This design was run with modified .lib files in place of the original ASAP7 PDK's. Gate delays, capacitances and power were changed (see the excerpt below), so these are not the results of the original ASAP7. The PDK's .lef, .gds and wire RC files are unchanged.

===== config.mk =====
export PLATFORM = asap7
export DESIGN_NAME = regbank_wb_arbiter_flat
export DESIGN_NICKNAME = d
export VERILOG_FILES = /design/src/rtl/regbank_wb_arbiter_if.sv /design/src/rtl/regbank_wb_arbiter.sv /design/src/flat_wrapper.sv
export SDC_FILE = /design/constraint.sdc
export NUM_CORES = 1
export LEC_CHECK = 0
export BC_NLDM_LIB_FILES = /design/modified/asap7sc7p5t_AO_RVT_FF_nldm_211120.lib /design/modified/asap7sc7p5t_INVBUF_RVT_FF_nldm_220122.lib /design/modified/asap7sc7p5t_OA_RVT_FF_nldm_211120.lib /design/modified/asap7sc7p5t_SIMPLE_RVT_FF_nldm_211120.lib /design/modified/asap7sc7p5t_SEQ_RVT_FF_nldm_220123.lib
export BUFFER_PORTS_ARGS = -buffer_cell BUFx2_ASAP7_75t_R
export CORE_MARGIN = 0.5
export CORE_UTILIZATION = 44
export CORNER = BC
export CTS_CLUSTER_DIAMETER = 20
export DETAILED_ROUTE_END_ITERATION = 8
export PLACE_DENSITY_LB_ADDON = 0.1
export SYNTH_ARGS = -nofsm -noshare
export SYNTH_HDL_FRONTEND = slang
export SYNTH_SLANG_ARGS = --single-unit
export TNS_END_PERCENT = 5

===== constraint.sdc =====
# times in ps, capacitances in fF
create_clock -name clk -period 140 [get_ports clk]
set_input_delay 7 -clock clk [delete_from_list [all_inputs] [get_ports clk]]
set_output_delay 7 -clock clk [all_outputs]
set_load 2 [all_outputs]

===== src/rtl/regbank_wb_arbiter_if.sv =====
// Write-back request/grant bundle between the four
// requesters and the register-bank write-port arbiter.
interface regbank_wb_arbiter_if;
  logic        hold;

  logic        alu_valid;
  logic        alu_ready;
  logic [4:0]  alu_addr;
  logic [31:0] alu_data;

  logic        mem_valid;
  logic        mem_ready;
  logic [4:0]  mem_addr;
  logic [31:0] mem_data;

  logic        mul_valid;
  logic        mul_ready;
  logic [4:0]  mul_addr;
  logic [31:0] mul_lo;
  logic [31:0] mul_hi;

  logic        link_valid;
  logic        link_ready;
  logic [31:0] link_data;

  logic [1:0]  RegWrite;
  logic [4:0]  writeAdd;
  logic [31:0] writeData;
  logic [31:0] highData;
  logic [31:0] raDataIn;
  logic [1:0]  last_grant;

  modport slave (
    input  hold,
    input  alu_valid, alu_addr, alu_data,
    input  mem_valid, mem_addr, mem_data,
    input  mul_valid, mul_addr, mul_lo, mul_hi,
    input  link_valid, link_data,
    output alu_ready, mem_ready,
    output mul_ready, link_ready,
    output RegWrite, writeAdd, writeData,
    output highData, raDataIn, last_grant
  );

  modport master (
    output hold,
    output alu_valid, alu_addr, alu_data,
    output mem_valid, mem_addr, mem_data,
    output mul_valid, mul_addr, mul_lo, mul_hi,
    output link_valid, link_data,
    input  alu_ready, mem_ready,
    input  mul_ready, link_ready,
    input  RegWrite, writeAdd, writeData,
    input  highData, raDataIn, last_grant
  );
endinterface


===== src/rtl/regbank_wb_arbiter.sv =====
// Round-robin write-back arbiter for the register bank.
// Ports: clk, rst (sync, active-low), bus (slave modport).
module regbank_wb_arbiter (
  input  logic clk,
  input  logic rst,
  regbank_wb_arbiter_if.slave bus
);
  logic [3:0] valid;
  logic [3:0] chosen;
  logic [3:0] ready;
  logic [1:0] idx;

  assign valid = {bus.link_valid, bus.mul_valid,
                  bus.mem_valid, bus.alu_valid};

  // Search starts one past the previous winner and
  // wraps, so 2-bit addition gives the modulo for free.
  always_comb begin
    chosen = '0;
    idx    = '0;
    for (int k = 1; k < 5; k++) begin
      idx = bus.last_grant + 2'(k);
      if (chosen == '0 && valid[idx])
        chosen[idx] = 1'b1;
    end
  end

  assign ready = chosen & {4{~bus.hold & rst}};

  assign bus.alu_ready  = ready[0];
  assign bus.mem_ready  = ready[1];
  assign bus.mul_ready  = ready[2];
  assign bus.link_ready = ready[3];

  always_ff @(posedge clk) begin
    if (!rst) begin
      bus.RegWrite   <= 2'd0;
      bus.writeAdd   <= 5'd0;
      bus.writeData  <= 32'd0;
      bus.highData   <= 32'd0;
      bus.raDataIn   <= 32'd0;
      bus.last_grant <= 2'd3;
    end else begin
      bus.RegWrite <= 2'd0;
      unique case (1'b1)
        ready[0]: begin
          bus.last_grant <= 2'd0;
          // x0 writes are accepted but not issued
          bus.RegWrite   <= (bus.alu_addr != 5'd0)
                            ? 2'd1 : 2'd0;
          bus.writeAdd   <= bus.alu_addr;
          bus.writeData  <= bus.alu_data;
        end
        ready[1]: begin
          bus.last_grant <= 2'd1;
          bus.RegWrite   <= (bus.mem_addr != 5'd0)
                            ? 2'd1 : 2'd0;
          bus.writeAdd   <= bus.mem_addr;
          bus.writeData  <= bus.mem_data;
        end
        ready[2]: begin
          // high word still lands even for x0
          bus.last_grant <= 2'd2;
          bus.RegWrite   <= 2'd2;
          bus.writeAdd   <= bus.mul_addr;
          bus.writeData  <= bus.mul_lo;
          bus.highData   <= bus.mul_hi;
        end
        ready[3]: begin
          bus.last_grant <= 2'd3;
          bus.RegWrite   <= 2'd3;
          bus.writeAdd   <= 5'd31;
          bus.writeData  <= 32'd0;
          bus.raDataIn   <= bus.link_data;
        end
        default: ;
      endcase
    end
  end
endmodule


===== src/flat_wrapper.sv =====
// flat-port wrapper written by rule: the top's interface ports become plain ports
module regbank_wb_arbiter_flat 
  (clk, rst, bus_hold, bus_alu_valid, bus_alu_addr, bus_alu_data, bus_mem_valid, bus_mem_addr, bus_mem_data, bus_mul_valid, bus_mul_addr, bus_mul_lo, bus_mul_hi, bus_link_valid, bus_link_data, bus_alu_ready, bus_mem_ready, bus_mul_ready, bus_link_ready, bus_RegWrite, bus_writeAdd, bus_writeData, bus_highData, bus_raDataIn, bus_last_grant);
  regbank_wb_arbiter_if bus_i ();
  input  logic clk;
  input  logic rst;
  input wire logic [$bits(bus_i.hold)-1:0] bus_hold;
  input wire logic [$bits(bus_i.alu_valid)-1:0] bus_alu_valid;
  input wire logic [$bits(bus_i.alu_addr)-1:0] bus_alu_addr;
  input wire logic [$bits(bus_i.alu_data)-1:0] bus_alu_data;
  input wire logic [$bits(bus_i.mem_valid)-1:0] bus_mem_valid;
  input wire logic [$bits(bus_i.mem_addr)-1:0] bus_mem_addr;
  input wire logic [$bits(bus_i.mem_data)-1:0] bus_mem_data;
  input wire logic [$bits(bus_i.mul_valid)-1:0] bus_mul_valid;
  input wire logic [$bits(bus_i.mul_addr)-1:0] bus_mul_addr;
  input wire logic [$bits(bus_i.mul_lo)-1:0] bus_mul_lo;
  input wire logic [$bits(bus_i.mul_hi)-1:0] bus_mul_hi;
  input wire logic [$bits(bus_i.link_valid)-1:0] bus_link_valid;
  input wire logic [$bits(bus_i.link_data)-1:0] bus_link_data;
  output wire logic [$bits(bus_i.alu_ready)-1:0] bus_alu_ready;
  output wire logic [$bits(bus_i.mem_ready)-1:0] bus_mem_ready;
  output wire logic [$bits(bus_i.mul_ready)-1:0] bus_mul_ready;
  output wire logic [$bits(bus_i.link_ready)-1:0] bus_link_ready;
  output wire logic [$bits(bus_i.RegWrite)-1:0] bus_RegWrite;
  output wire logic [$bits(bus_i.writeAdd)-1:0] bus_writeAdd;
  output wire logic [$bits(bus_i.writeData)-1:0] bus_writeData;
  output wire logic [$bits(bus_i.highData)-1:0] bus_highData;
  output wire logic [$bits(bus_i.raDataIn)-1:0] bus_raDataIn;
  output wire logic [$bits(bus_i.last_grant)-1:0] bus_last_grant;
  assign bus_i.hold = bus_hold;
  assign bus_i.alu_valid = bus_alu_valid;
  assign bus_i.alu_addr = bus_alu_addr;
  assign bus_i.alu_data = bus_alu_data;
  assign bus_i.mem_valid = bus_mem_valid;
  assign bus_i.mem_addr = bus_mem_addr;
  assign bus_i.mem_data = bus_mem_data;
  assign bus_i.mul_valid = bus_mul_valid;
  assign bus_i.mul_addr = bus_mul_addr;
  assign bus_i.mul_lo = bus_mul_lo;
  assign bus_i.mul_hi = bus_mul_hi;
  assign bus_i.link_valid = bus_link_valid;
  assign bus_i.link_data = bus_link_data;
  assign bus_alu_ready = bus_i.alu_ready;
  assign bus_mem_ready = bus_i.mem_ready;
  assign bus_mul_ready = bus_i.mul_ready;
  assign bus_link_ready = bus_i.link_ready;
  assign bus_RegWrite = bus_i.RegWrite;
  assign bus_writeAdd = bus_i.writeAdd;
  assign bus_writeData = bus_i.writeData;
  assign bus_highData = bus_i.highData;
  assign bus_raDataIn = bus_i.raDataIn;
  assign bus_last_grant = bus_i.last_grant;
  regbank_wb_arbiter u_core (.clk(clk), .rst(rst), .bus(bus_i));
endmodule

===== asap7_excerpts/config.mk =====
# From asap7/config.mk (excerpt)
# A value set with ?= is a default, which the design's own settings replace.
export DONT_USE_CELLS          = *x1p*_ASAP7* *xp*_ASAP7*
export DONT_USE_CELLS          += SDF* ICG*
export IO_PLACER_H             ?= M4
export IO_PLACER_V             ?= M5
export MIN_ROUTING_LAYER       ?= M2
export MIN_CLK_ROUTING_LAYER   ?= M4
export MAX_ROUTING_LAYER       ?= M7

===== asap7_excerpts/tech.lef =====
# From asap7/lef/asap7_tech_1x_201209.lef (excerpt)
LAYER M2
  TYPE ROUTING ;
  DIRECTION HORIZONTAL ;
  WIDTH 0.018 ;
  PITCH 0.045 0.036 ;
END M2
LAYER M3
  TYPE ROUTING ;
  DIRECTION VERTICAL ;
  PITCH 0.036 ;
  WIDTH 0.018 ;
END M3
LAYER M4
  TYPE ROUTING ;
  DIRECTION HORIZONTAL ;
  PITCH 0.048 ;
  WIDTH 0.024 ;
END M4
LAYER M5
  TYPE ROUTING ;
  DIRECTION VERTICAL ;
  PITCH 0.048 ;
  WIDTH 0.024 ;
END M5
LAYER M6
  TYPE ROUTING ;
  DIRECTION HORIZONTAL ;
  PITCH 0.064 ;
  WIDTH 0.032 ;
END M6
LAYER M7
  TYPE ROUTING ;
  DIRECTION VERTICAL ;
  PITCH 0.064 ;
  WIDTH 0.032 ;
  TYPE ROUTING ;
  DIRECTION VERTICAL ;
END M7
# From asap7/lef/asap7sc7p5t_28_R_1x_220121a.lef (excerpt)
SITE asap7sc7p5t
  CLASS CORE ;
  SIZE 0.054 BY 0.270 ;
END asap7sc7p5t

===== asap7_excerpts/setRC.tcl =====
# From asap7/setRC.tcl (excerpt)
# kohm/um and fF/um, for estimates until the routed wires are extracted.
set_layer_rc -layer M2 -resistance 4.62311E-02 -capacitance 1.84542E-01
set_layer_rc -layer M3 -resistance 3.63251E-02 -capacitance 1.53955E-01
set_layer_rc -layer M4 -resistance 2.03083E-02 -capacitance 1.89434E-01
set_layer_rc -layer M5 -resistance 1.93005E-02 -capacitance 1.71593E-01
set_layer_rc -layer M6 -resistance 1.18619E-02 -capacitance 1.76146E-01
set_layer_rc -layer M7 -resistance 1.25311E-02 -capacitance 1.47030E-01
set_wire_rc -signal -resistance 3.23151E-02 -capacitance 1.73323E-01
set_wire_rc -clock -resistance 5.13971E-02 -capacitance 1.44549E-01

===== asap7_excerpts/modified/cells.lib =====
/* modified .lib (not the original values) */
/* An excerpt, not the whole library; the values are the modified ones that the flow read. It holds,
   for a selection of cell families, the type with the most total area after synthesis of run 1. It
   also covers part of the worst setup path after synthesis of run 1. Some of that path's arcs have
   their delay table, with only the index points near the path's slews and loads. The other tables
   are samples, cut to their first index points. All files have the units and conditions of the
   first. Other cells, attributes and tables are omitted. */
/* /design/modified/asap7sc7p5t_AO_RVT_FF_nldm_211120.lib (modified) */
library (asap7sc7p5t_AO_RVT_FF_nldm_211120) {
  delay_model : table_lookup;
  capacitive_load_unit (1,ff);
  leakage_power_unit : "1pW";
  time_unit : "1ps";
  voltage_unit : "1V";
  input_threshold_pct_fall : 50;
  input_threshold_pct_rise : 50;
  nom_voltage : 0.77;
  output_threshold_pct_fall : 50;
  output_threshold_pct_rise : 50;
  slew_lower_threshold_pct_fall : 10;
  slew_lower_threshold_pct_rise : 10;
  slew_upper_threshold_pct_fall : 90;
  slew_upper_threshold_pct_rise : 90;
  lu_table_template (delay_template_7x7_x1) {
    variable_1 : input_net_transition;
    variable_2 : total_output_net_capacitance;
  }
  cell (AO21x1_ASAP7_75t_R) {
    area : 0.08748;
    leakage_power () {
      value : 71.3531;
    }
    pin (Y) {
      direction : output;
      function : "(A1 * A2) + (B)";
    }
    pin (A1) {
      direction : input;
      capacitance : 0.632408;
      rise_capacitance : 0.632408;
      fall_capacitance : 0.623829;
    }
    pin (A2) {
      direction : input;
      capacitance : 0.646856;
      rise_capacitance : 0.646856;
      fall_capacitance : 0.646681;
    }
    pin (B) {
      direction : input;
      capacitance : 0.647152;
      rise_capacitance : 0.639354;
      fall_capacitance : 0.647152;
    }
  }
  cell (AOI211x1_ASAP7_75t_R) {
    area : 0.17496;
    pin (Y) {
      direction : output;
      function : "(!A1 * !B * !C) + (!A2 * !B * !C)";
      timing () {
        related_pin : "A1";
        timing_sense : negative_unate;
        timing_type : combinational;
        cell_fall (delay_template_7x7_x1) {
          index_1 ("10, 20");
          index_2 ("0.72, 1.44, 2.88");
          values ( \
            "8.46601, 10.6001, 14.735", \
            "9.73833, 11.9659, 16.086" \
          );
        }
      }
    }
    pin (A1) {
      direction : input;
      capacitance : 0.934085;
      rise_capacitance : 0.925242;
      fall_capacitance : 0.934085;
    }
    pin (A2) {
      direction : input;
      capacitance : 1.01694;
      rise_capacitance : 1.00081;
      fall_capacitance : 1.01694;
    }
    pin (B) {
      direction : input;
      capacitance : 0.994574;
      rise_capacitance : 0.977937;
      fall_capacitance : 0.994574;
    }
    pin (C) {
      direction : input;
      capacitance : 1.08087;
      rise_capacitance : 1.08087;
      fall_capacitance : 1.07919;
    }
  }
}
/* /design/modified/asap7sc7p5t_INVBUF_RVT_FF_nldm_220122.lib (modified) */
library (asap7sc7p5t_INVBUF_RVT_FF_nldm_211120) {
  lu_table_template (delay_template_7x7_x1) {
    variable_1 : input_net_transition;
    variable_2 : total_output_net_capacitance;
  }
  cell (BUFx2_ASAP7_75t_R) {
    area : 0.0729;
    leakage_power () {
      value : 88.7182;
    }
    pin (Y) {
      direction : output;
      function : "A";
    }
    pin (A) {
      direction : input;
      capacitance : 0.536649;
      rise_capacitance : 0.536649;
      fall_capacitance : 0.536337;
    }
  }
  cell (BUFx4f_ASAP7_75t_R) {
    area : 0.11664;
    pin (Y) {
      direction : output;
      function : "A";
      timing () {
        related_pin : "A";
        timing_sense : positive_unate;
        timing_type : combinational;
        cell_rise (delay_template_7x7_x1) {
          index_1 ("5, 10, 20");
          index_2 ("2.88, 5.76, 11.52");
          values ( \
            "11.3551, 13.5013, 17.259", \
            "12.7657, 14.8773, 18.6627", \
            "15.1924, 17.3098, 21.0785" \
          );
        }
        cell_fall (delay_template_7x7_x1) {
          index_1 ("10, 20");
          index_2 ("5.76, 11.52");
          values ( \
            "15.362, 18.8282", \
            "18.1372, 21.6172" \
          );
        }
      }
    }
    pin (A) {
      direction : input;
      capacitance : 1.01365;
      rise_capacitance : 1.01365;
      fall_capacitance : 1.01313;
    }
  }
  cell (INVx1_ASAP7_75t_R) {
    area : 0.04374;
    leakage_power () {
      value : 27.3976;
    }
    pin (Y) {
      direction : output;
      function : "!A";
      timing () {
        related_pin : "A";
        timing_sense : negative_unate;
        timing_type : combinational;
        cell_rise (delay_template_7x7_x1) {
          index_1 ("5, 10");
          index_2 ("0.72, 1.44, 2.88");
          values ( \
            "5.0451, 6.96343, 10.7198", \
            "6.48081, 8.59696, 12.3364" \
          );
        }
      }
    }
    pin (A) {
      direction : input;
      capacitance : 0.485438;
      rise_capacitance : 0.485411;
      fall_capacitance : 0.485438;
    }
  }
}
/* /design/modified/asap7sc7p5t_OA_RVT_FF_nldm_211120.lib (modified) */
library (asap7sc7p5t_OA_RVT_FF_nldm_211120) {
  lu_table_template (delay_template_7x7_x1) {
    variable_1 : input_net_transition;
    variable_2 : total_output_net_capacitance;
  }
  power_lut_template (power_template_7x7_x1) {
    variable_1 : input_transition_time;
    variable_2 : total_output_net_capacitance;
  }
  cell (OA211x2_ASAP7_75t_R) {
    area : 0.11664;
    leakage_power () {
      value : 101.08;
    }
    pin (Y) {
      direction : output;
      function : "(A1 * B * C) + (A2 * B * C)";
      timing () {
        related_pin : "A2";
        timing_sense : positive_unate;
        timing_type : combinational;
        cell_fall (delay_template_7x7_x1) {
          index_1 ("5, 10");
          index_2 ("1.44, 2.88, 5.76");
          values ( \
            "21.594, 24.3073, 28.7167", \
            "22.8508, 25.5533, 29.9684" \
          );
        }
      }
      internal_power () {
        related_pin : "C";
        when : "(!A1 * A2 * B)";
        rise_power (power_template_7x7_x1) {
          index_1 ("5, 10");
          index_2 ("1.44, 2.88, 5.76");
          values ( \
            "0.258802, 0.265568, 0.275981", \
            "0.256402, 0.262939, 0.273442" \
          );
        }
      }
    }
    pin (A1) {
      direction : input;
      capacitance : 0.481638;
      rise_capacitance : 0.477609;
      fall_capacitance : 0.481638;
    }
    pin (A2) {
      direction : input;
      capacitance : 0.507673;
      rise_capacitance : 0.50736;
      fall_capacitance : 0.507673;
    }
    pin (B) {
      direction : input;
      capacitance : 0.388945;
      rise_capacitance : 0.388945;
      fall_capacitance : 0.382959;
    }
    pin (C) {
      direction : input;
      capacitance : 0.398062;
      rise_capacitance : 0.398062;
      fall_capacitance : 0.390836;
    }
  }
  cell (OA21x2_ASAP7_75t_R) {
    area : 0.10206;
    pin (Y) {
      direction : output;
      function : "(A1 * B) + (A2 * B)";
      timing () {
        related_pin : "A2";
        timing_sense : positive_unate;
        timing_type : combinational;
        cell_fall (delay_template_7x7_x1) {
          index_1 ("5, 10, 20");
          index_2 ("1.44, 2.88");
          values ( \
            "16.3841, 18.7945", \
            "17.7393, 20.1002", \
            "20.6492, 23.0216" \
          );
        }
      }
    }
    pin (A1) {
      direction : input;
      capacitance : 0.550338;
      rise_capacitance : 0.543007;
      fall_capacitance : 0.550338;
    }
    pin (A2) {
      direction : input;
      capacitance : 0.577156;
      rise_capacitance : 0.577156;
      fall_capacitance : 0.577095;
    }
    pin (B) {
      direction : input;
      capacitance : 0.566326;
      rise_capacitance : 0.566326;
      fall_capacitance : 0.560034;
    }
  }
}
/* /design/modified/asap7sc7p5t_SIMPLE_RVT_FF_nldm_211120.lib (modified) */
library (asap7sc7p5t_SIMPLE_RVT_FF_nldm_250407) {
  lu_table_template (delay_template_7x7) {
    variable_1 : input_net_transition;
    variable_2 : total_output_net_capacitance;
  }
  power_lut_template (power_template_7x7) {
    variable_1 : input_transition_time;
    variable_2 : total_output_net_capacitance;
  }
  cell (AND3x1_ASAP7_75t_R) {
    area : 0.08748;
    cell_leakage_power : 72.2202;
    leakage_power () {
      value : 72.2202;
    }
    pin (Y) {
      direction : output;
      function : "(A * B * C)";
      timing () {
        related_pin : "C";
        timing_sense : positive_unate;
        timing_type : combinational;
        cell_fall (delay_template_7x7) {
          index_1 ("5, 10, 20");
          index_2 ("0.72, 1.44");
          values ( \
            "9.59406, 11.2351", \
            "11.0063, 12.6451", \
            "13.4187, 15.0846" \
          );
        }
      }
      internal_power () {
        related_pin : "C";
        rise_power (power_template_7x7) {
          index_1 ("5, 10, 20");
          index_2 ("0.72, 1.44, 2.88");
          values ( \
            "0.586642, 0.602574, 0.621798", \
            "0.569344, 0.585104, 0.604388", \
            "0.553295, 0.563604, 0.580783" \
          );
        }
      }
    }
    pin (A) {
      direction : input;
      capacitance : 0.627189;
      rise_capacitance : 0.626325;
      fall_capacitance : 0.627189;
    }
    pin (B) {
      direction : input;
      capacitance : 0.587949;
      rise_capacitance : 0.587949;
      fall_capacitance : 0.577225;
    }
    pin (C) {
      direction : input;
      capacitance : 0.6196;
      rise_capacitance : 0.6196;
      fall_capacitance : 0.608139;
    }
  }
  cell (NAND2x1_ASAP7_75t_R) {
    area : 0.08748;
    cell_leakage_power : 51.116;
    leakage_power () {
      value : 51.116;
    }
    pin (Y) {
      direction : output;
      function : "(!A) + (!B)";
      timing () {
        related_pin : "A";
        timing_sense : negative_unate;
        timing_type : combinational;
        cell_rise (delay_template_7x7) {
          index_1 ("5, 10, 20");
          index_2 ("0.72, 1.44, 2.88");
          values ( \
            "4.88561, 6.14704, 8.59906", \
            "5.91821, 7.18717, 9.65588", \
            "7.74541, 9.25527, 11.8213" \
          );
        }
      }
    }
    pin (A) {
      direction : input;
      capacitance : 0.798445;
      rise_capacitance : 0.798445;
      fall_capacitance : 0.773529;
    }
    pin (B) {
      direction : input;
      capacitance : 0.799607;
      rise_capacitance : 0.798416;
      fall_capacitance : 0.799607;
    }
  }
  cell (NOR2x1_ASAP7_75t_R) {
    area : 0.08748;
    cell_leakage_power : 44.9554;
    leakage_power () {
      value : 44.9554;
    }
    pin (Y) {
      direction : output;
      function : "(!A * !B)";
      timing () {
        related_pin : "A";
        timing_sense : negative_unate;
        timing_type : combinational;
        cell_rise (delay_template_7x7) {
          index_1 ("5, 10, 20");
          index_2 ("0.72, 1.44, 2.88");
          values ( \
            "5.49154, 7.02048, 10.0109", \
            "6.47794, 8.05568, 11.061", \
            "7.74874, 9.62984, 12.9693" \
          );
        }
      }
    }
    pin (A) {
      direction : input;
      capacitance : 1.11123;
      rise_capacitance : 1.07381;
      fall_capacitance : 1.11123;
    }
    pin (B) {
      direction : input;
      capacitance : 1.12627;
      rise_capacitance : 1.12627;
      fall_capacitance : 1.12427;
    }
  }
  cell (OR3x1_ASAP7_75t_R) {
    area : 0.08748;
    cell_leakage_power : 43.684;
    leakage_power () {
      value : 43.684;
    }
    pin (Y) {
      direction : output;
      function : "(A) + (B) + (C)";
      timing () {
        related_pin : "A";
        timing_sense : positive_unate;
        timing_type : combinational;
        cell_rise (delay_template_7x7) {
          index_1 ("5, 10");
          index_2 ("0.72, 1.44");
          values ( \
            "5.29233, 6.39503", \
            "6.03787, 7.14196" \
          );
        }
      }
    }
    pin (A) {
      direction : input;
      capacitance : 0.529493;
      rise_capacitance : 0.529493;
      fall_capacitance : 0.528498;
    }
    pin (B) {
      direction : input;
      capacitance : 0.496681;
      rise_capacitance : 0.487183;
      fall_capacitance : 0.496681;
    }
    pin (C) {
      direction : input;
      capacitance : 0.523477;
      rise_capacitance : 0.512862;
      fall_capacitance : 0.523477;
    }
  }
}
/* /design/modified/asap7sc7p5t_SEQ_RVT_FF_nldm_220123.lib (modified) */
library (asap7sc7p5t_SEQ_RVT_FF_nldm_220123) {
  lu_table_template (delay_template_7x7) {
    variable_1 : input_net_transition;
    variable_2 : total_output_net_capacitance;
  }
  power_lut_template (passive_power_template_7x1) {
    variable_1 : input_transition_time;
  }
  cell (DFFHQNx1_ASAP7_75t_R) {
    area : 0.2916;
    leakage_power () {
      value : 186.866;
    }
    pin (QN) {
      direction : output;
      function : "IQN";
      timing () {
        related_pin : "CLK";
        timing_sense : non_unate;
        timing_type : rising_edge;
        cell_rise (delay_template_7x7) {
          index_1 ("5, 10, 20");
          index_2 ("0.72, 1.44");
          values ( \
            "21.2656, 23.3643", \
            "22.2565, 24.3302", \
            "23.8718, 25.9718" \
          );
        }
      }
    }
    pin (CLK) {
      direction : input;
      capacitance : 0.417608;
      rise_capacitance : 0.413959;
      fall_capacitance : 0.417608;
      internal_power () {
        when : "(!D * !QN)";
        fall_power (passive_power_template_7x1) {
          index_1 ("5, 10");
          values ( \
            "1.1898, 1.18019" \
          );
        }
      }
    }
    pin (D) {
      direction : input;
      capacitance : 0.49708;
      rise_capacitance : 0.49708;
      fall_capacitance : 0.495405;
    }
    ff (IQN,IQNN) {
      clocked_on : "CLK";
      next_state : "!D";
    }
  }
}

Results with the modified .lib:
# After elaboration in Yosys (flattened, before gate mapping)
# Index checks and enable logic that the tools add are counted.
[word_totals]
ff_bits = 105
inputBits = 182
word_cells = 62
[op_classes]
addsub = 3
n_lt_le_gt_ge = 8
mux = 26
n_bitwise = 6
n_reduce_logical = 13
[op_table]
columns = ["op", "n"]
rows = [
  ["one-hot mux 32 bit (4 select lines)", 1],
  ["one-hot mux 5 bit (4 select lines)", 1],
  ["2-to-1 mux 4 bit", 4],
  ["one-hot mux 2 bit (4 select lines)", 2],
  ["zero test 4 bit", 3],
  ["< comparator 2 x 3 -> 1 bit (second input constant)", 4],
  ["OR 4 bit", 3],
  ["2-to-1 mux 1 bit", 10],
  ["nonzero test 5 bit", 2],
  ["binary-select mux 1 bit (select 2 bit)", 4],
  ["demux 1 bit (select 2 bit)", 4],
  [">= comparator 2 x 1 -> 1 bit (second input constant)", 4],
  ["logical AND 1 bit", 7],
  ["adder 2 bit (second input constant)", 2],
  ["AND 4 bit", 1],
  ["nonzero test 4 bit", 1],
  ["adder 2 x 1 -> 2 bit (second input constant)", 1],
  ["AND 1 bit", 1],
  ["inverter 1 bit", 1],
]

# Logic depth before layout (Yosys ltp)
# Gate-level depths: netlist of run 1.
[depth]
ltp_word = 17
mapped_depth = 8

# Worst setup path before layout of run 1
# No wires, ideal clock.
[synth_path]
kind = "register to register"
start = "register u_core.bus.last_grant[0] (netlist name)"
end = "register u_core.bus.writeData[28] (netlist name)"
setup_time_ps = 6.0
t_arrival_ps = 140.5
t_required_ps = 134.0
setup_slack_ps = -6.5
path_stages_with_launch = 9
n_path_buf = 3
path_cell_list = "DFFHQNx1 -> BUFx4f -> AOI211x1 -> AO221x1 -> BUFx4f -> BUFx4f -> AND3x1 -> OA21x2 -> OA211x2"
[synth_between]
elab_chain_cells = 17
word_cells_on_any_way = 47
cone_classes = "add/sub (3); order compare (8); mux (21); bitwise (4); reduce/logical (11)"
[synth_rtl]
columns = ["item", "line", "text"]
rows = [
  ["adder 2 x 1 -> 2 bit", "regbank_wb_arbiter.sv:22", "idx = bus.last_grant + 2'(k);"],
  ["< comparator 2 x 3 -> 1 bit (not written as such) / >= comparator 2 x 1 -> 1 bit (equally long branches)", "regbank_wb_arbiter.sv:24", "chosen[idx] = 1'b1;"],
  ["logical AND 1 bit (not written as such)", "regbank_wb_arbiter.sv:24", ""],
  ["2-to-1 mux 1 bit (not written as such)", "regbank_wb_arbiter.sv:24", ""],
  ["demux 1 bit (select 2 bit)", "regbank_wb_arbiter.sv:24", ""],
  ["2-to-1 mux 4 bit", "regbank_wb_arbiter.sv:23", "if (chosen == '0 && valid[idx])"],
  ["zero test 4 bit", "regbank_wb_arbiter.sv:23", ""],
  ["logical AND 1 bit", "regbank_wb_arbiter.sv:23", ""],
  ["2-to-1 mux 4 bit", "regbank_wb_arbiter.sv:23", ""],
  ["zero test 4 bit", "regbank_wb_arbiter.sv:23", ""],
  ["logical AND 1 bit", "regbank_wb_arbiter.sv:23", ""],
  ["2-to-1 mux 4 bit", "regbank_wb_arbiter.sv:23", ""],
  ["zero test 4 bit", "regbank_wb_arbiter.sv:23", ""],
  ["logical AND 1 bit", "regbank_wb_arbiter.sv:23", ""],
  ["2-to-1 mux 4 bit (*)", "regbank_wb_arbiter.sv:23", ""],
  ["AND 4 bit (*)", "regbank_wb_arbiter.sv:28", "assign ready = chosen & {4{~bus.hold & rst}};"],
  ["one-hot mux 32 bit (4 select lines) / nonzero test 4 bit (equally long branches)", "--", ""],
]
# Mark *: on every way between the ends. The rest lies on a longest branch, timed or not. The select of a mux whose other input is x is not followed.
# A chain may end at the register's enable or synchronous reset.

# Worst setup path after layout of run 1
[layout_path]
start = "register u_core.bus.last_grant[1] (netlist name)"
end = "output bus_mem_ready"
[layout_between]
elab_chain_cells = 16
word_cells_on_any_way = 45
cone_classes = "add/sub (3); order compare (8); mux (20); bitwise (4); reduce/logical (10)"
[layout_rtl]
columns = ["item", "line", "text"]
rows = [
  ["adder 2 x 1 -> 2 bit", "regbank_wb_arbiter.sv:22", ""],
  ["< comparator 2 x 3 -> 1 bit (not written as such) / >= comparator 2 x 1 -> 1 bit (equally long branches)", "regbank_wb_arbiter.sv:24", ""],
  ["logical AND 1 bit (not written as such)", "regbank_wb_arbiter.sv:24", ""],
  ["2-to-1 mux 1 bit (not written as such)", "regbank_wb_arbiter.sv:24", ""],
  ["demux 1 bit (select 2 bit)", "regbank_wb_arbiter.sv:24", ""],
  ["2-to-1 mux 4 bit", "regbank_wb_arbiter.sv:23", ""],
  ["zero test 4 bit", "regbank_wb_arbiter.sv:23", ""],
  ["logical AND 1 bit", "regbank_wb_arbiter.sv:23", ""],
  ["2-to-1 mux 4 bit", "regbank_wb_arbiter.sv:23", ""],
  ["zero test 4 bit", "regbank_wb_arbiter.sv:23", ""],
  ["logical AND 1 bit", "regbank_wb_arbiter.sv:23", ""],
  ["2-to-1 mux 4 bit", "regbank_wb_arbiter.sv:23", ""],
  ["zero test 4 bit", "regbank_wb_arbiter.sv:23", ""],
  ["logical AND 1 bit", "regbank_wb_arbiter.sv:23", ""],
  ["2-to-1 mux 4 bit (*)", "regbank_wb_arbiter.sv:23", ""],
  ["AND 4 bit (*)", "regbank_wb_arbiter.sv:28", ""],
  ["end: declaration", "flat_wrapper.sv:21", "output wire logic [$bits(bus_i.mem_ready)-1:0] bus_mem_ready;"],
]
# Marks and branches as above.

# Use of the excerpt's cells after synthesis of run 1
[synth_cell_usage]
columns = ["lib_cell", "n", "total_area_um2"]
rows = [
  ["DFFHQNx1", 105, 30.618],
  ["AND3x1", 103, 9.010],
  ["OA211x2", 70, 8.165],
  ["OA21x2", 65, 6.634],
  ["AO21x1", 69, 6.036],
  ["INVx1", 109, 4.768],
  ["BUFx2", 47, 3.426],
  ["NAND2x1", 38, 3.324],
  ["AOI211x1", 5, 0.875],
  ["BUFx4f", 5, 0.583],
  ["OR3x1", 5, 0.437],
  ["NOR2x1", 2, 0.175],
  ["types not in the excerpt (18)", 42, 5.351],
  ["all cells", 665, 79.403],
]

# Slew, load and delay along the worst setup path after synthesis of run 1
# No wires, ideal clock.
[synth_path_start]
kind = "register to register"
launch_clk_at_ps = 0.0
[synth_path_arcs]
columns = ["lib_cell", "pins", "edge_in_out", "in_slew_ps", "load_fF", "cell_delay_ps", "t_out_ps"]
rows = [
  ["DFFHQNx1", "CLK to QN", "rise to rise", 0.0, 1.01, 21.1, 21.1],
  ["BUFx4f", "A to Y", "rise to rise", 9.2, 6.81, 15.3, 36.5],
  ["AOI211x1", "A1 to Y", "rise to fall", 12.3, 0.55, 8.2, 44.7],
  ["AO221x1", "C to Y", "fall to fall", 10.9, 2.09, 18.8, 63.5],
  ["BUFx4f", "A to Y", "fall to fall", 10.8, 6.49, 16.0, 79.5],
  ["BUFx4f", "A to Y", "fall to fall", 10.5, 6.01, 15.7, 95.1],
  ["AND3x1", "C to Y", "fall to fall", 10.0, 0.58, 10.7, 105.8],
  ["OA21x2", "A2 to Y", "fall to fall", 4.7, 0.51, 14.7, 120.5],
  ["OA211x2", "A2 to Y", "fall to fall", 5.6, 0.50, 20.0, 140.5],
]
[synth_capture]
t_arrival_ps = 140.5
t_required_ps = 134.0
setup_slack_ps = -6.5

Results with the modified .lib:
==> results of run 1 <==
[how the worst max path moves through the flow]
stage	to	slack [ps]	startpoint	cells past startpoint
3_3_place_gp	u_core.bus.writeData[8]	-3	u_core.bus.last_grant[1]	6
5_1_grt	bus_mem_ready	-23	u_core.bus.last_grant[1]	5
4_1_cts	bus_mem_ready	-19	u_core.bus.last_grant[1]	5
3_5_place_dp	u_core.bus.writeData[15]	-5	u_core.bus.last_grant[1]	6
6_report	bus_mem_ready	-17	u_core.bus.last_grant[1]	5
2_1_floorplan	u_core.bus.writeData[28]	-2	u_core.bus.last_grant[0]	8
[per-layer routing]
metal / part of all wire (%) / vias up
M7: 0 / -
M4: 11 / 171
M6: 0 / 0
M3: 52 / 697
M1: - / 3355
M5: 5.2 / 0
M2: 32 / 4321
[per-stage QoR]
stage / TNS (ps) / power [W] / setup slack [ps]
after floorplan: -26.30 / 0.002496 / -1.505
after global placement: -68.80 / 0.002722 / -3.063
after detailed placement: -115.0 / 0.002726 / -4.651
after CTS: -320.0 / 0.003682 / -18.52
after global routing: -540.7 / 0.003782 / -23.34
final: -336.4 / 0.003718 / -16.68
[repair_timing]
item	in CTS	in global routing
endpoints found under the setup margin	38	48
gates cloned	0	0
setup buffers	7	4
pin swaps	31	20
hold buffers	213	36
endpoints found under the hold margin	101	35
resized for setup	28	13
[cell type report]
type	instances	area (sq um)	area share, %
Multi-Input combinational cell	386	38.74	30.50
Inverter	112	5.118	4.029
Tap cell	98	2.858	2.250
Sequential cell	105	30.65	24.13
Timing Repair Buffer	597	46.48	36.59
Clock buffer	13	2.464	1.940
Clock inverter	3	0.7144	0.5624
[cell usage in the layout, fill, tap and decap left out, drive strengths merged, types with 3 or more instances in the layout]
cell type / Yosys / final
OA211: 70 / 70
AND2: 3 / 3
AOI211: 5 / 5
BUF: 62 / 610
OR3: 5 / 5
NOR2: 3 / 3
OA21: 65 / 65
AO21: 70 / 70
NAND2: 38 / 38
AOI221: 5 / 5
OAI21: 5 / 5
INV: 112 / 113
AND3: 103 / 103
DFFHQN: 105 / 105
[state kept, by name, summed over array words and instances (netlist names)]
register / cells
u_core.bus.raDataIn: 32
u_core.bus.highData: 32
u_core.bus.writeAdd: 5
u_core.bus.writeData: 32
u_core.bus.last_grant: 2
u_core.bus.RegWrite: 2
[where the power goes]
part | leakage [nW] | total (W) | switching (W) | internal [W]
registers | 21.3 | 0.00199 | 0.0000273 | 0.00196
logic | 65.4 | 0.000848 | 0.000322 | 0.000526
clock network | 2.56 | 0.000878 | 0.000364 | 0.000514
[tightest hold or removal path, delay by kind of cell]
kind	cells	cell delay, ps
compound gates	2	15
simple gates	1	10
buf+inv	2	22
[kinds of logic (layout without fill, tap and decap cells)]
logic type	count (synthesis)	in the layout	synth area share, %
simple gates	158	158	17.57
compound gates	228	228	31.14
buf+inv	174	725	12.72
flops	105	105	38.56
==> qor.yml, run 1 <==
timing:
  slew_headroom_pct: 79.88
  min_period_ps: 156.7
  postLayoutSetupSlackWorst_ps: -16.68
  slew_viol_final: 0
  hold_ws_ps: 2.803
  rsz0062_at_grt: "true"
  skew_ps: 1.955
  fmax_mhz: 6382
  finalHoldViolCount: 0
  period_share_pct: 111.9
  worst_pin_slew_ps: 64.38
  final-setup-viol-count: 42
worst_setup_path:
  critPathMostFrequentCell: "BUFx6f"
  crit_path_start_kind: "flop"
  crit_path_top_delay_cell: "DFFHQNx2"
  r2r_end: "u_core.bus.writeData[15]"
  cp_num_buf_inv: 3
  crit_type: "flop to output pin"
  cp_max_fo: 5
  cp.arrival_ps: 150
  r2r_slack_ps: -11
  endpoint_kind: "output pin"
  required_ps: 133
  r2r_start: "u_core.bus.last_grant[1]"
  r2r_cells: 7
  path_cells: "BUFx6f > AO221x1 > BUFx6f > AND3x1 > BUFx3"
  cp_top_family: "buffers and inverters"
  cp_slowest_stage_delay_ps: 35
min_path:
  min_from: "bus_mem_addr[0]"
  hold_end: "u_core.bus.writeAdd[0]"
  hp-class: "input pin to flop"
  worstHoldPathCells: 5
job:
  max_cap_viol_count: 0
floorplan:
  num_rows: 49
  start_util_pct: 44.82
  core_sq_um: 177.2
  pin_count: 291
  die-area_sq_um: 208.3
  die_w_microns: 14.43
  fp.dieH_microns: 14.43
detailed_routing:
  drt-total-wl_microns: 2468
  dr.pass1.iters: 5
  ant_nets: 0
  wl_m3_microns: 1275
  drt_iter0_drc: 155
  m4WireLength_microns: 266
  route.detailed.drc: 0
  wl_m2_microns: 797
  vias: 8544
  viasPerCell: 6.502
  wl_per_cell_microns: 1.878
clock_network:
  cts.clk_slew.worst_paths_ps: 18
  root_buffer: "BUFx4"
  clk-insertion-delay-late_ps: 43
  cts_tree: "done"
  cts.path.max_buffers: 2
  cts_sinks: 105
  ctsHtreeMaxLevel: 3
  cts-buffers-inserted: 9
grt:
  busiest_layer: "M3"
  grt_pass1_wl_microns: 3722
  m3_usage_pct: 28.96
  use_m2_pct: 27.84
  overflow: 0
  grt_max_degree: 66
  grt_pass1_vias: 8461
  grt_usage_pct: 13.49
  grtUsagem4_pct: 3.816
yosys:
  synthTopCellsByCount: "INVx1, DFFHQNx1, AND3x1, OA211x2, AO21x1"
  synth.area.top_cells: "DFFHQNx1, AND3x1, OA211x2"
  synth_top_area_share_pct: 38.56
  ys.flop_type: "DFFHQNx1"
  synth_area_leader_cell: "DFFHQNx1"
  synth_nets: 847
  yosys_warnings: 1
  synth-seq-cells: 105
  synth_seq_area_share_pct: 38.56
  syn_inst: 665
  synth_area_sq_um: 79.40
  avgSynthCellArea_sq_um: 0.1194
  synth.most_common_cell: "INVx1"
  yosysUniqueCellTypes: 30
  async_flop_share_pct: 0
cells_and_area:
  fin_nets: 1393
  final_cell_area_sq_um: 127.0
  num_antenna_cells: 0
  nFillCells: 833
  instances_no_fill: 1314
  drive_gt1_share_pct: 62.83
  area.growth.synth_to_final_pct: 59.97
  final_core_util_pct: 71.69
placed_design:
  gp_congestion: 0.6003
  place_area_sq_um: 103.6
  port_buffers: 290
  hpwl_microns: 1584
  dp.cells: 1038
outcome:
  outcome: "complete, but fails checks"
  violations: "setup timing"
power:
  powerDensity_nw_per_um2: 29270
  vdd_drop_max_uv: 8745
  leakagePower_nw: 89.20
No activity file was read; power rests on OpenSTA's default activity.
==> run 2: changes to the inputs <==
- CORE_UTILIZATION: 44 -> 45
- CTS_BUF_LIST: unset -> BUFx4_ASAP7_75t_R
Results with the modified .lib:
==> run 2 against run 1 <==
  * The flow still finishes with violations (setup timing)
  * Register-to-register slack got worse by 2 ps
  * Clock power fell by 36%
  * Non-clock buffer count rose by 12
  * Utilization rose by 1.4 points
  * Sequential share of layout area fell by 0.17 points
  * Critical path depth rose by 2
  * First-iteration DRC count rose by 25%
  * Via count rose by 1.1%
  * Combinational power rose by 3.5%
  * Largest cell class unchanged
==> qor.yml, run 2 (synthesis results as in run 1) <==
min_path:
  hp-class: "input pin to flop"  # unchanged
  min_from: "bus_alu_addr[4]"  # was bus_mem_addr[0]
  worstHoldPathCells: 5  # unchanged
  hold_end: "u_core.bus.writeAdd[4]"  # was u_core.bus.writeAdd[0]
floorplan:
  fp.dieH_microns: 14.28  # was 14.43 microns
  die_w_microns: 14.28  # was 14.43 microns
  die-area_sq_um: 204.0  # was 208.3 sq um
  core_sq_um: 175.0  # was 177.2 sq um
  start_util_pct: 45.36  # was 44.82%
  pin_count: 291  # unchanged
  num_rows: 49  # unchanged
detailed_routing:
  dr.pass1.iters: 4  # was 5
  wl_m2_microns: 793  # was 797 microns
  vias: 8637  # was 8544
  route.detailed.drc: 0  # unchanged
  drt_iter0_drc: 194  # was 155
  drt-total-wl_microns: 2410  # was 2468 microns
  wl_per_cell_microns: 1.817  # was 1.878 microns
  m4WireLength_microns: 266  # unchanged
  ant_nets: 0  # unchanged
  wl_m3_microns: 1244  # was 1275 microns
  viasPerCell: 6.514  # was 6.502
placed_design:
  port_buffers: 290  # unchanged
  gp_congestion: 0.5713  # was 0.6003
  dp.cells: 1037  # was 1038
  hpwl_microns: 1571  # was 1584 microns
  dp_slack_ps: -4.348  # was -4.651 ps
clock_network:
  ctsHtreeMaxLevel: 3  # unchanged
  root_buffer: "BUFx4"  # unchanged
  cts.path.max_buffers: 2  # unchanged
  cts.clk_slew.worst_paths_ps: 21  # was 18 ps
  cts-buffers-inserted: 9  # unchanged
  cts_tree: "done"  # unchanged
  cts_sinks: 105  # unchanged
  clk-insertion-delay-late_ps: 44  # was 43 ps
cells_and_area:
  final_common_cell: "BUFx2"  # unchanged
  fin_nets: 1405  # was 1393
  area.growth.synth_to_final_pct: 61.11  # was 59.97%
  drive_gt1_share_pct: 63.44  # was 62.83%
  mostFrequentLayoutCells: "BUFx2, INVx1, AND3x1, DFFHQNx1, OA211x2"  # unchanged
  largest_registers: "u_core.bus.highData x32, u_core.bus.raDataIn x32, u_core.bus.writeData x32"  # unchanged
  num_antenna_cells: 0  # unchanged
  instances_no_fill: 1326  # was 1314
grt:
  grt_pass1_vias: 8335  # was 8461
  grtUsagem4_pct: 4.766  # was 3.816%
  grt_max_degree: 78  # was 66
  use_m2_pct: 27.09  # was 27.84%
  busiest_layer: "M3"  # unchanged
  grt_pass1_wl_microns: 3689  # was 3722 microns
  overflow: 0  # unchanged
  grt_usage_pct: 13.52  # was 13.49%
  m3_usage_pct: 29.16  # was 28.96%
timing:
  slew_headroom_pct: 72.39  # was 79.88%
  finalHoldViolCount: 0  # unchanged
  fmax_mhz: 5940  # was 6382 MHz
  rsz0062_at_grt: "true"  # unchanged
  worst_pin_slew_ps: 88.36  # was 64.38 ps
  skew_ps: 2.501  # was 1.955 ps
  postLayoutSetupSlackWorst_ps: -28.34  # was -16.68 ps
  slew_viol_final: 0  # unchanged
  period_share_pct: 120.2  # was 111.9%
  final-setup-viol-count: 102  # was 42
  min_period_ps: 168.3  # was 156.7 ps
  hold_ws_ps: 1.311  # was 2.803 ps
worst_setup_path:
  cp_slowest_stage_delay_ps: 32  # was 35 ps
  crit_path_top_delay_cell: "DFFHQNx2"  # unchanged
  endpoint_kind: "output pin"  # unchanged
  required_ps: 133  # about the same
  r2r_end: "u_core.bus.raDataIn[7]"  # was u_core.bus.writeData[15]
  critPathMostFrequentCell: "BUFx6f"  # unchanged
  crit_path_start_kind: "flop"  # unchanged
  path_cells: "BUFx6f > AOI211x1 > AO221x2 > BUFx6f > BUFx6f > AND3x1 > BUFx3"  # was BUFx6f > AO221x1 > BUFx6f > AND3x1 > BUFx3
  cp.arrival_ps: 161  # was 150 ps
  r2r_start: "u_core.bus.last_grant[1]"  # unchanged
  cp_max_fo: 3  # was 5
  r2r_slack_ps: -13  # was -11 ps
  crit_type: "flop to output pin"  # unchanged
  r2r_cells: 9  # was 7
power:
  leakagePower_nw: 91.03  # was 89.20 nW
  powerDensity_nw_per_um2: 26830  # was 29270 nW/um^2
  p_total_w: 0.003433  # was 0.003718 W
  vdd_drop_max_uv: 7320  # was 8745 uV
outcome:
  violations: "setup timing"  # unchanged
  outcome: "complete, but fails checks"  # unchanged
job:
  max_cap_viol_count: 0  # unchanged
## run 2: cell count changes in the layout (fill, tap and decap cells not counted), moves of 3 or more
| cell | before | now |
|---|---|---|
| BUFx6f | 31 | 39 |
| INVx4 | 1 | 5 |
| BUFx12f | 1 | 4 |
| BUFx24 | 3 | 0 |
| BUFx3 | 29 | 32 |
| INVx5 | 1 | 4 |
## run 2: critical path, delay by kind of cell (launching register included)
kind / cells / cell delay (ps)
AND/OR/NAND/NOR: 1 / 10
flip-flops: 1 / 32
AO/OA/AOI/OAI: 2 / 28
buffers and inverters: 4 / 46
## run 2: repair_timing
| item | CTS | global route |
|---|---|---|
| hold buffers | 214 | 35 |
| hold endpoints to repair | 102 | 32 |
| setup endpoints to repair | 40 | 103 |
| resized for setup | 46 | 20 |
| setup buffers | 15 | 10 |
| pin swaps | 6 | 39 |
## run 2: per-stage QoR
step	instance area [sq um]	utilization [%]	setup TNS, ps
2_1_floorplan	79.65	-	-26.30
3_3_place_gp	103.4	59.08	-50.57
3_5_place_dp	103.4	59.08	-112.2
4_1_cts	123.8	70.71	-425.6
5_1_grt	127.9	73.09	-1339
6_report	127.9	73.09	-969.1
## run 2: layout make-up
class | count | area, sq um
clock inverters | 7 | 1.079
fillers | 849 | 47.11
multi-input cells | 386 | 38.77
inverters | 112 | 5.147
well taps | 98 | 2.858
flip-flops and latches | 105 | 30.65
repair buffers | 609 | 48.51
clock buffers | 9 | 0.9185
## run 2: metal layers
layer / up-vias / part of all wire [%]
M7: - / 0.12
M6: 2 / 0
M5: 2 / 4.2
M4: 181 / 11
M3: 689 / 52
M2: 4384 / 33
M1: 3379 / -
## run 2: worst max-delay path by stage
stage	start	endpoint
after floorplan	u_core.bus.last_grant[0]	u_core.bus.writeData[28]
after global placement	u_core.bus.last_grant[1]	u_core.bus.writeData[9]
after detailed placement	u_core.bus.last_grant[1]	u_core.bus.writeData[12]
after CTS	u_core.bus.last_grant[1]	bus_mem_ready
after global routing	u_core.bus.last_grant[0]	bus_mem_ready
final	u_core.bus.last_grant[0]	bus_mem_ready
## run 2: power breakdown
part | internal, W | switching, W | total, W
registers | 0.00197 | 0.0000256 | 0.00199
clock network | 0.000202 | 0.000363 | 0.000564
logic | 0.000550 | 0.000327 | 0.000878
total | 0.00272 | 0.000715 | 0.00343
==> run 3: changes to the inputs <==
==> constraint.sdc (replaced) <==
# times in ps, capacitances in fF
create_clock -name clk -period 140 [get_ports clk]
set_input_delay 14 -clock clk [delete_from_list [all_inputs] [get_ports clk]]
set_output_delay 14 -clock clk [all_outputs]
set_load 2 [all_outputs]
Results with the modified .lib:
==> run 3 against run 2 <==
  * Via count fell by 4.4%
  * Setup slack better by 1.3 ps
  * Largest power group unchanged
  * Flip-flop and latch count stayed put
  * The flow still finishes with violations (setup timing)
  * Clock skew rose by 0.47 ps
==> qor.yml, run 3 (synthesis results as in run 1) <==
grt:
  grt_usage_pct: 13.27  # was 13.52%
  grt_pass1_wl_microns: 3572  # was 3689 microns
  overflow: 0  # unchanged
  grt_max_degree: 78  # unchanged
  grt_pass1_vias: 7968  # was 8335
timing:
  rsz0062_at_grt: "true"  # unchanged
  period_share_pct: 119.3  # was 120.2%
  slew_headroom_pct: 60.01  # was 72.39%
  postLayoutSetupSlackWorst_ps: -27.06  # was -28.34 ps
  slew_viol_final: 0  # unchanged
  final-setup-viol-count: 43  # was 102
  worst_pin_slew_ps: 128.0  # was 88.36 ps
  min_period_ps: 167.1  # was 168.3 ps
  finalHoldViolCount: 0  # unchanged
  skew_ps: 2.966  # was 2.501 ps
  fmax_mhz: 5986  # was 5940 MHz
  hold_ws_ps: 2.302  # was 1.311 ps
cells_and_area:
  largest_registers: "u_core.bus.highData x32, u_core.bus.raDataIn x32, u_core.bus.writeData x32"  # unchanged
  fin_nets: 1334  # was 1405
  num_antenna_cells: 0  # unchanged
  final_core_util_pct: 69.55  # was 73.09%
  instances_no_fill: 1254  # was 1326
  final_cell_area_sq_um: 121.7  # was 127.9 sq um
  final_common_cell: "BUFx2"  # unchanged
  area.growth.synth_to_final_pct: 53.32  # was 61.11%
  drive_gt1_share_pct: 61.07  # was 63.44%
  mostFrequentLayoutCells: "BUFx2, INVx1, AND3x1, DFFHQNx1, OA211x2"  # unchanged
worst_setup_path:
  r2r_end: "u_core.bus.writeData[12]"  # was u_core.bus.raDataIn[7]
  required_ps: 126  # was 133 ps
  endpoint_kind: "output pin"  # unchanged
  crit_type: "flop to output pin"  # unchanged
  crit_path_start_kind: "flop"  # unchanged
  cp.arrival_ps: 153  # was 161 ps
  r2r_start: "u_core.bus.last_grant[0]"  # was u_core.bus.last_grant[1]
  crit_end: "bus_mem_ready"  # unchanged
  startpoint: "u_core.bus.last_grant[0]"  # unchanged
  r2r_slack_ps: -16  # was -13 ps
  cp_max_fo: 3  # unchanged
  r2r_cells: 8  # was 9
outcome:
  outcome: "complete, but fails checks"  # unchanged
  violations: "setup timing"  # unchanged
power:
  seq_power_share_pct: 59.0  # was 58.0%
  powerDensity_nw_per_um2: 27710  # was 26830 nW/um^2
  p_switching_w: 0.0007021  # was 0.0007154 W
  leakagePower_nw: 85.04  # was 91.03 nW
  sw_frac_of_total_pct: 20.81  # was 20.84%
  p_clk_share_pct: 16.8  # was 16.4%
  vdd_drop_max_uv: 7888  # was 7320 uV
  combPwrFrac_pct: 24.2  # was 25.6%
  intPower_w: 0.002672  # was 0.002717 W
floorplan:
  die-area_sq_um: 204.0  # unchanged
  start_util_pct: 45.36  # unchanged
  num_rows: 49  # unchanged
  fp.dieH_microns: 14.28  # unchanged
  core_sq_um: 175.0  # unchanged
  pin_count: 291  # unchanged
  die_w_microns: 14.28  # unchanged
clock_network:
  cts_tree: "done"  # unchanged
  cts.path.max_buffers: 2  # unchanged
  cts-buffers-inserted: 9  # unchanged
  ctsHtreeMaxLevel: 3  # unchanged
  cts_sinks: 105  # unchanged
  clk-insertion-delay-late_ps: 45  # was 44 ps
  root_buffer: "BUFx4"  # unchanged
  cts.clk_slew.worst_paths_ps: 21  # about the same
detailed_routing:
  wl_m3_microns: 1173  # was 1244 microns
  m4WireLength_microns: 263  # was 266 microns
  wl_m2_microns: 791  # was 793 microns
  viasPerCell: 6.585  # was 6.514
  routed.top_layer: "M5"  # was M7
  drt-total-wl_microns: 2350  # was 2410 microns
  dr.pass1.iters: 4  # unchanged
  wl_per_cell_microns: 1.874  # was 1.817 microns
  route.detailed.drc: 0  # unchanged
  drt_iter0_drc: 189  # was 194
  ant_nets: 0  # unchanged
  vias: 8257  # was 8637
placed_design:
  place_area_sq_um: 103.2  # was 103.4 sq um
  dp_slack_ps: -2.025  # was -4.348 ps
  port_buffers: 290  # unchanged
  hpwl_microns: 1563  # was 1571 microns
  dp.cells: 1036  # was 1037
  gp_congestion: 0.5636  # was 0.5713
job:
  max_cap_viol_count: 0  # unchanged
min_path:
  hp-class: "input pin to flop"  # unchanged
[run 3: routing by layer]
metal / global-route usage [%] / vias to the layer above
M7: 0 / -
M6: 0 / 0
M5: 5.060 / 0
M4: 4.670 / 171
M3: 27.49 / 662
M2: 27.31 / 4188
M1: - / 3236
[run 3: worst min-delay path by stage]
stage | from | endpoint | slack (ps) | cells past startpoint
global route | bus_link_data[1] | u_core.bus.raDataIn[1] | 0.1 | 4
finish | rst | u_core.bus.writeAdd[1] | 2 | 4
floorplan | bus_mul_hi[0] | u_core.bus.highData[0] | 17 | 1
CTS | bus_link_data[27] | u_core.bus.raDataIn[27] | 0.01 | 4
detailed placement | u_core.bus.writeAdd[4] | u_core.bus.writeAdd[4] | 25 | 1
global placement | u_core.bus.writeAdd[0] | u_core.bus.writeAdd[0] | 25 | 1
[run 3: power by group through the flow]
stage,sequential (W),combinational [W],clock (W)
floorplan,0.00206,0.000440,0
global placement,0.00206,0.000655,0
detailed placement,0.00206,0.000658,0
CTS,0.00199,0.000782,0.000573
global route,0.00199,0.000843,0.000606
finish,0.00199,0.000816,0.000566
[run 3: layout make-up]
type / count / area [sq um]
flip-flops and latches: 105 / 30.65
multi-input cells: 386 / 38.75
repair buffers: 538 / 42.18
clock inverters: 6 / 1.283
fillers: 897 / 53.29
inverters: 112 / 5.103
well taps: 98 / 2.858
clock buffers: 9 / 0.9185
[run 3: per-stage QoR]
step / setup TNS (ps) / total power (W)
2_1_floorplan: -26.30 / 0.002496
3_3_place_gp: -0.1122 / 0.002717
3_5_place_dp: -38.86 / 0.002721
4_1_cts: -446.0 / 0.003347
5_1_grt: -683.8 / 0.003442
6_report: -525.1 / 0.003374
[run 3: repair_timing]
action / in CTS / in global routing
hold endpoints to repair: 69 / 30
hold buffers: 159 / 30
pin swaps: 9 / 6
setup buffers: 11 / 3
resized for setup: 31 / 10
endpoints found under the setup margin: 13 / 65
[run 3: critical path: stages (launching register included)]
cell and delay [ps]:
DFFHQNx2 32, BUFx6f 13, AOI211x1 8, AO221x2 20
BUFx6f 11, AND3x1 10, BUFx3 13
